--- src/rtl/debug_display_mux.sv ---
// Debug viewer: selects a 16-bit slice of one debug channel and shows it on the
// LEDs and a 4-digit multiplexed seven-segment display. It supports a freeze mode
// and per-channel sticky event flags shown on the decimal point.
module debug_display_mux #(
    parameter int unsigned NUM_CH     = 8,
    parameter int unsigned CH_WIDTH   = 32,
    parameter int unsigned SEL_W      = 3,
    parameter int unsigned WSEL_W     = 2,
    parameter int unsigned CLOCK_FREQ = 100_000_000,
    parameter int unsigned SCAN_HZ    = 1000
) (
    input  logic                       clk,
    input  logic                       rst_n,
    input  logic [NUM_CH*CH_WIDTH-1:0] ch_data,
    input  logic [NUM_CH-1:0]          ch_valid,
    input  logic [SEL_W-1:0]           sel,
    input  logic [WSEL_W-1:0]          word_sel,
    input  logic                       hold,
    input  logic                       sticky_clr,
    output logic [15:0]                led,
    output logic [6:0]                 seg,
    output logic                       dp,
    output logic [3:0]                 an
);

    localparam int unsigned DIV_RAW = CLOCK_FREQ / (SCAN_HZ * 4);
    localparam int unsigned DIV     = (DIV_RAW > 0) ? DIV_RAW : 1;
    localparam int unsigned CNT_W   = (DIV > 1) ? $clog2(DIV) : 1;
    // Channel is zero-padded up to the full slice-addressable width so that
    // slices past CH_WIDTH read as zero.
    localparam int unsigned NWORD_W = 16 * (2 ** WSEL_W);
    localparam int unsigned PAD_W   = (CH_WIDTH > NWORD_W) ? CH_WIDTH : NWORD_W;

    // Synchroniser stages for the asynchronous switch inputs
    logic [SEL_W-1:0]  sel_s1_q, sel_s1_d, sel_s2_q, sel_s2_d;
    logic [WSEL_W-1:0] wsel_s1_q, wsel_s1_d, wsel_s2_q, wsel_s2_d;
    logic              hold_s1_q, hold_s1_d, hold_s2_q, hold_s2_d;
    logic              clr_s1_q, clr_s1_d, clr_s2_q, clr_s2_d, clr_s3_q, clr_s3_d;

    logic [15:0]       disp_word_q, disp_word_d;
    logic [NUM_CH-1:0] sticky_q, sticky_d;
    logic [CNT_W-1:0]  cnt_q, cnt_d;
    logic [1:0]        idx_q, idx_d;
    logic              started_q, started_d;
    logic [6:0]        seg_q, seg_d;
    logic              dp_q, dp_d;
    logic [3:0]        an_q, an_d;

    logic [CH_WIDTH-1:0] ch_sel;
    logic [PAD_W-1:0]    ch_pad;
    logic [15:0]         mux_word;
    logic                clr_edge;
    logic                wrap;
    logic                sel_flag;

    // Active-low hex encoding, bit order {g,f,e,d,c,b,a}
    function automatic logic [6:0] hex7(input logic [3:0] nib);
        logic [6:0] s;
        case (nib)
            4'h0: s = 7'h40;
            4'h1: s = 7'h79;
            4'h2: s = 7'h24;
            4'h3: s = 7'h30;
            4'h4: s = 7'h19;
            4'h5: s = 7'h12;
            4'h6: s = 7'h02;
            4'h7: s = 7'h78;
            4'h8: s = 7'h00;
            4'h9: s = 7'h10;
            4'hA: s = 7'h08;
            4'hB: s = 7'h03;
            4'hC: s = 7'h46;
            4'hD: s = 7'h21;
            4'hE: s = 7'h06;
            default: s = 7'h0E;
        endcase
        return s;
    endfunction

    // Channel/slice mux and sticky flag of the selected channel
    always_comb begin
        ch_sel   = '0;
        sel_flag = 1'b0;
        for (int unsigned k = 0; k < NUM_CH; k++) begin
            if (32'(sel_s2_q) == k) begin
                ch_sel   = ch_data[k*CH_WIDTH +: CH_WIDTH];
                sel_flag = sticky_q[k];
            end
        end
        ch_pad   = PAD_W'(ch_sel);
        mux_word = ch_pad[32'(wsel_s2_q)*16 +: 16];
    end

    // Next-state for synchronisers, display word and sticky flags
    always_comb begin
        sel_s1_d    = sel;
        sel_s2_d    = sel_s1_q;
        wsel_s1_d   = word_sel;
        wsel_s2_d   = wsel_s1_q;
        hold_s1_d   = hold;
        hold_s2_d   = hold_s1_q;
        clr_s1_d    = sticky_clr;
        clr_s2_d    = clr_s1_q;
        clr_s3_d    = clr_s2_q;
        clr_edge    = clr_s2_q & ~clr_s3_q;
        disp_word_d = hold_s2_q ? disp_word_q : mux_word;
        // A new event wins over a clear in the same cycle
        sticky_d    = (sticky_q & ~{NUM_CH{clr_edge}}) | ch_valid;
    end

    // Next-state for digit scan; outputs reload on each wrap and on the first
    // cycle after reset so digit 0 appears immediately.
    always_comb begin
        wrap      = (cnt_q == CNT_W'(DIV - 1));
        cnt_d     = wrap ? '0 : cnt_q + 1'b1;
        idx_d     = wrap ? idx_q + 2'd1 : idx_q;
        started_d = 1'b1;
        seg_d     = seg_q;
        dp_d      = dp_q;
        an_d      = an_q;
        if (wrap || !started_q) begin
            an_d  = ~(4'b0001 << idx_d);
            seg_d = hex7(disp_word_q[{idx_d, 2'b00} +: 4]);
            dp_d  = ~((idx_d == 2'd0) & sel_flag);
        end
    end

    // State registers with synchronous active-low reset
    always_ff @(posedge clk) begin
        if (!rst_n) begin
            sel_s1_q    <= '0;
            sel_s2_q    <= '0;
            wsel_s1_q   <= '0;
            wsel_s2_q   <= '0;
            hold_s1_q   <= 1'b0;
            hold_s2_q   <= 1'b0;
            clr_s1_q    <= 1'b0;
            clr_s2_q    <= 1'b0;
            clr_s3_q    <= 1'b0;
            disp_word_q <= '0;
            sticky_q    <= '0;
            cnt_q       <= '0;
            idx_q       <= '0;
            started_q   <= 1'b0;
            seg_q       <= 7'h7F;
            dp_q        <= 1'b1;
            an_q        <= 4'hF;
        end else begin
            sel_s1_q    <= sel_s1_d;
            sel_s2_q    <= sel_s2_d;
            wsel_s1_q   <= wsel_s1_d;
            wsel_s2_q   <= wsel_s2_d;
            hold_s1_q   <= hold_s1_d;
            hold_s2_q   <= hold_s2_d;
            clr_s1_q    <= clr_s1_d;
            clr_s2_q    <= clr_s2_d;
            clr_s3_q    <= clr_s3_d;
            disp_word_q <= disp_word_d;
            sticky_q    <= sticky_d;
            cnt_q       <= cnt_d;
            idx_q       <= idx_d;
            started_q   <= started_d;
            seg_q       <= seg_d;
            dp_q        <= dp_d;
            an_q        <= an_d;
        end
    end

    assign led = disp_word_q;
    assign seg = seg_q;
    assign dp  = dp_q;
    assign an  = an_q;

endmodule

--- config.mk ---
export PLATFORM = ihp-sg13g2
export DESIGN_NAME = debug_display_mux
export DESIGN_NICKNAME = d
export VERILOG_FILES = /design/src/rtl/debug_display_mux.sv
export SDC_FILE = /design/constraint.sdc
export NUM_CORES = 1
export LEC_CHECK = 0
export ABC_AREA = 1
export ABC_CLOCK_PERIOD_IN_PS = 1800
export CELL_PAD_IN_SITES_DETAIL_PLACEMENT = 1
export CELL_PAD_IN_SITES_GLOBAL_PLACEMENT = 1
export CORE_ASPECT_RATIO = 0.8
export CORE_MARGIN = 20
export CORE_UTILIZATION = 41
export DETAILED_ROUTE_END_ITERATION = 16
export DONT_BUFFER_PORTS = 1
export GPL_TIMING_DRIVEN = 0
export PLACE_DENSITY = 0.83
export SLEW_MARGIN = 10
export SYNTH_ARGS = -nofsm -noshare
export SYNTH_HDL_FRONTEND = slang
export SYNTH_SLANG_ARGS = --single-unit
--- constraint.sdc ---
create_clock -name clk -period 1.8 [get_ports clk]
set_clock_uncertainty 0.2 [all_clocks]
set_input_delay 0.18 -clock clk [delete_from_list [all_inputs] [get_ports clk]]
set_output_delay 0.18 -clock clk [all_outputs]
set_load 0.02 [all_outputs]
==> out/results.ini <==
[timing]
final-max-slew-violation-count=0
report.final.hold_viol_count=0
pins_over_their_fanout_limit=1
fin_setup_tns_ns=-2.28
final_period_minus_worst_setup_slack_ns=2.10
setup_repair_after_global_routing_missed_its_margin=true
timing_worst_slew_pin_value_ns=0.305
maxClockFrequency_mhz=476
setup_slack_ns=-0.302
finalSetupViolations=13
maxSlewHeadroom=0.878
minimum_hold_slack_ns=0.0132
fin_crit_sh=1.17

[floorplanning]
die_width_um=199
fp.dieH_um=167
ioPinCount=301
well_tap_count=0
fp.dieArea_sq_um=33300
floorplan.core_area_sq_um=19200
std_cell_rows=32
initial_core_util=0.432

[detailed_routing]
total_number_of_vias=6187
antenna_left=0
detail_route.wirelength_um=39500
route.detailed.vias_per_inst=7.25
post_drt_wl_per_cell_um=46.3
dr.first_iter.drc_count=739
remaining_drc_errors=0
drtPass1Iterations=5

[clock_tree]
clkSlewWorstSetupHoldPaths_ns=0.03
cts_sinks=69
tritoncts.num_buffers=17
cts_htree_levels=4
clockRootBuffer=buf_8
clock_latency_ns=0.30
cts_buffer_depth=2
clock_tree_from_tritoncts=done

[run]
timing.max_cap.violations=0

[logic_synthesis]
synthCells=608
avgSynthCellArea_sq_um=13.7
synth.lib_cells_used.distinct=26
ys.warnings.count=1
cell_taking_the_most_area_after_synthesis=dfrbpq_1
yosys-top-cells-area=dfrbpq_1 (41%), a22oi_1 (8.1%), nand2_1 (7.2%), a21oi_1 (7.0%), a221oi_1 (6.8%)
syn_area_sq_um=8310
yosys_register_bits=69
synth-seq-area-share=0.407
synth_top_area_frac=0.407

[placement]
place.detailed.hpwl_um=29900
port_buffers=0
gp_congestion=0.656
place_inst=712
placed_area_sq_um=9060
detailedPlace.worstSlack_ns=-0.447

[power_and_ir_drop]
clock_power_share=0.415
pwr_density_cell_nw_per_um2=407
power_report.internal_total_mw=3.71
fin_total_pwr_mw=4.65
combinationalPowerShare=0.104
vdd_ir_drop_max_mv=16.3
total_leakage_power_nw=470
switching_share=0.203
p_switching_mw=0.946
sequentialPowerShare=0.481

[worst_setup_path]
timing.critical_path.from_type=register
crit_path_end=seg[3]$_SDFFE_PN1P_
timing.reg2reg.setup_slack_ns=-0.30
worst_ep_arrival_time_ns=2.08
crit_required_ns=1.77
reg2reg_to=seg[3]$_SDFFE_PN1P_
worstSetupPathType=register to register
timing.rr.start=cnt_q[8]$_SDFF_PP0_
critical_path_sink_type=register
timing.critical_path.from=cnt_q[8]$_SDFF_PP0_
r2r.worst_path.cells=20
timing.critical_path.fanout_max=8

[cells_and_area]
final.fill_count=1335
final_layout_size_suffix_gt1_frac=0.186
mostFrequentLayoutCell=buf_1
nets=1117
most-common-layout-cells=buf_1 (113), tiehi (69), a21oi_1 (63), a22oi_1 (62), nand2_1 (57)
antenna-diode-count=0
final_cell_count_no_fill=853
final_util=0.595
post-route-cell-area_sq_um=11400
flow.area_growth_from_synthesis_pct=37.7

[worst_hold_path]
timing.hold.worst.class=input port to register

[global_routing]
grt_pass1_wl_um=52700
largest_net_degree_at_the_start_of_global_routing=17
grt-ovfl-total=0
grt_pass1_vias=5886
grt_util_all_layers=0.147
grt_antenna_before_repair=0

[run_status]
outcome=complete, but fails checks
failed_checks=fanout limit, setup timing

==> final cells by class <==
class	instances	area, sq um	area share
Tie cell	69	501	0.0438
Multi-Input combinational cell	447	4470	0.391
Clock buffer	17	749	0.0655
Clock inverter	11	59.9	0.00523
Inverter	49	301	0.0263
Buffer	40	377	0.0330
Timing Repair Buffer	151	1570	0.137
Sequential cell	69	3410	0.298
==> state kept, by name (all words and copies together), names as in the netlist, 2 cells and up <==
name and flops:
led 16, wsel_s1_q 2, idx_q 2, sel_s1_q 3
cnt_q 15, seg 7, sticky_q 8, an 4
sel_s2_q 3, wsel_s2_q 2
==> routing by layer <==
layer / vias to the layer above / wire length [um] / share of wire / track usage
Metal3: 524 / 16600 / 0.42 / 0.224
Metal2: 2920 / 17900 / 0.45 / 0.349
Metal4: 66 / 4100 / 0.10 / 0.0233
Metal1: 2677 / - / - / -
Metal5: - / 884 / 0.022 / 0.00822
==> synthesized netlist by cell type, drive strengths merged <==
cell type / count
nand2: 94
dfrbpq: 69
a21oi: 64
a22oi: 62
inv: 49
nor2b: 44
buf: 42
nor2: 41
a221oi: 39
nand3: 37
nand4: 34
nor3: 19
nand2b: 4
o21ai: 4
and2: 2
xnor2: 2
a21o: 1
tiehi: 1
==> power groups by stage <==
| stage | logic (mW) | registers, mW | clock network, mW |
|---|---|---|---|
| finish | 0.486 | 2.24 | 1.93 |
| global route | 0.519 | 2.24 | 2.02 |
| CTS | 0.426 | 2.24 | 1.93 |
| detailed placement | 0.357 | 2.25 | 0 |
| global placement | 0.322 | 2.25 | 0 |
| floorplan | 0.245 | 2.22 | 0 |
==> how the worst min path moves through the flow <==
| stage | from | to | slack [ns] | cells after the start |
|---|---|---|---|---|
| final | ch_data[10] | led[10]$_SDFFE_PN0N_ | 0.01 | 4 |
| after global routing | ch_data[100] | led[4]$_SDFFE_PN0N_ | 0.02 | 4 |
| after CTS | ch_data[216] | led[8]$_SDFFE_PN0N_ | 0.001 | 4 |
| after detailed placement | rst_n | started_q$_DFF_P_ | 0.01 | 0 |
| after global placement | rst_n | started_q$_DFF_P_ | 0.01 | 0 |
| after floorplan | rst_n | started_q$_DFF_P_ | 0.01 | 0 |
==> worst max-delay path, cell delays in order (launching register included) <==
cell,delay [ns]
dfrbpq_2,0.19
nand2_2,0.06
inv_2,0.05
nand2_2,0.06
nor2_2,0.11
buf_1,0.11
nand2_2,0.07
nand2_2,0.06
nand2_2,0.07
buf_8,0.09
buf_4,0.09
nor2b_2,0.10
nand2_1,0.04
nand3_1,0.15
buf_8,0.13
buf_1,0.08
nor3_2,0.12
nor2b_2,0.06
nand2_2,0.04
nand2_2,0.06
nand2_2,0.04
==> timing repair <==
action / 4_1_cts / 5_1_grt
endpoints found under the hold margin: 19 / 0
gates resized for setup: 77 / 51
hold buffers: 32 / 0
setup buffers: 49 / 38
endpoints found under the setup margin: 28 / 42
pin swaps: 23 / 31
==> logic make-up (layout without fill, tap and decap cells) <==
kind of cell	count (synthesis)	after routing	synth area share
flops	69	69	0.407
xor+xnor	2	2	0.00350
other cells	1	69	0.000874
buf+inv	91	268	0.0762
compound gates	170	170	0.225
simple gates	275	275	0.287
No activity file was read; power rests on OpenSTA's default activity.
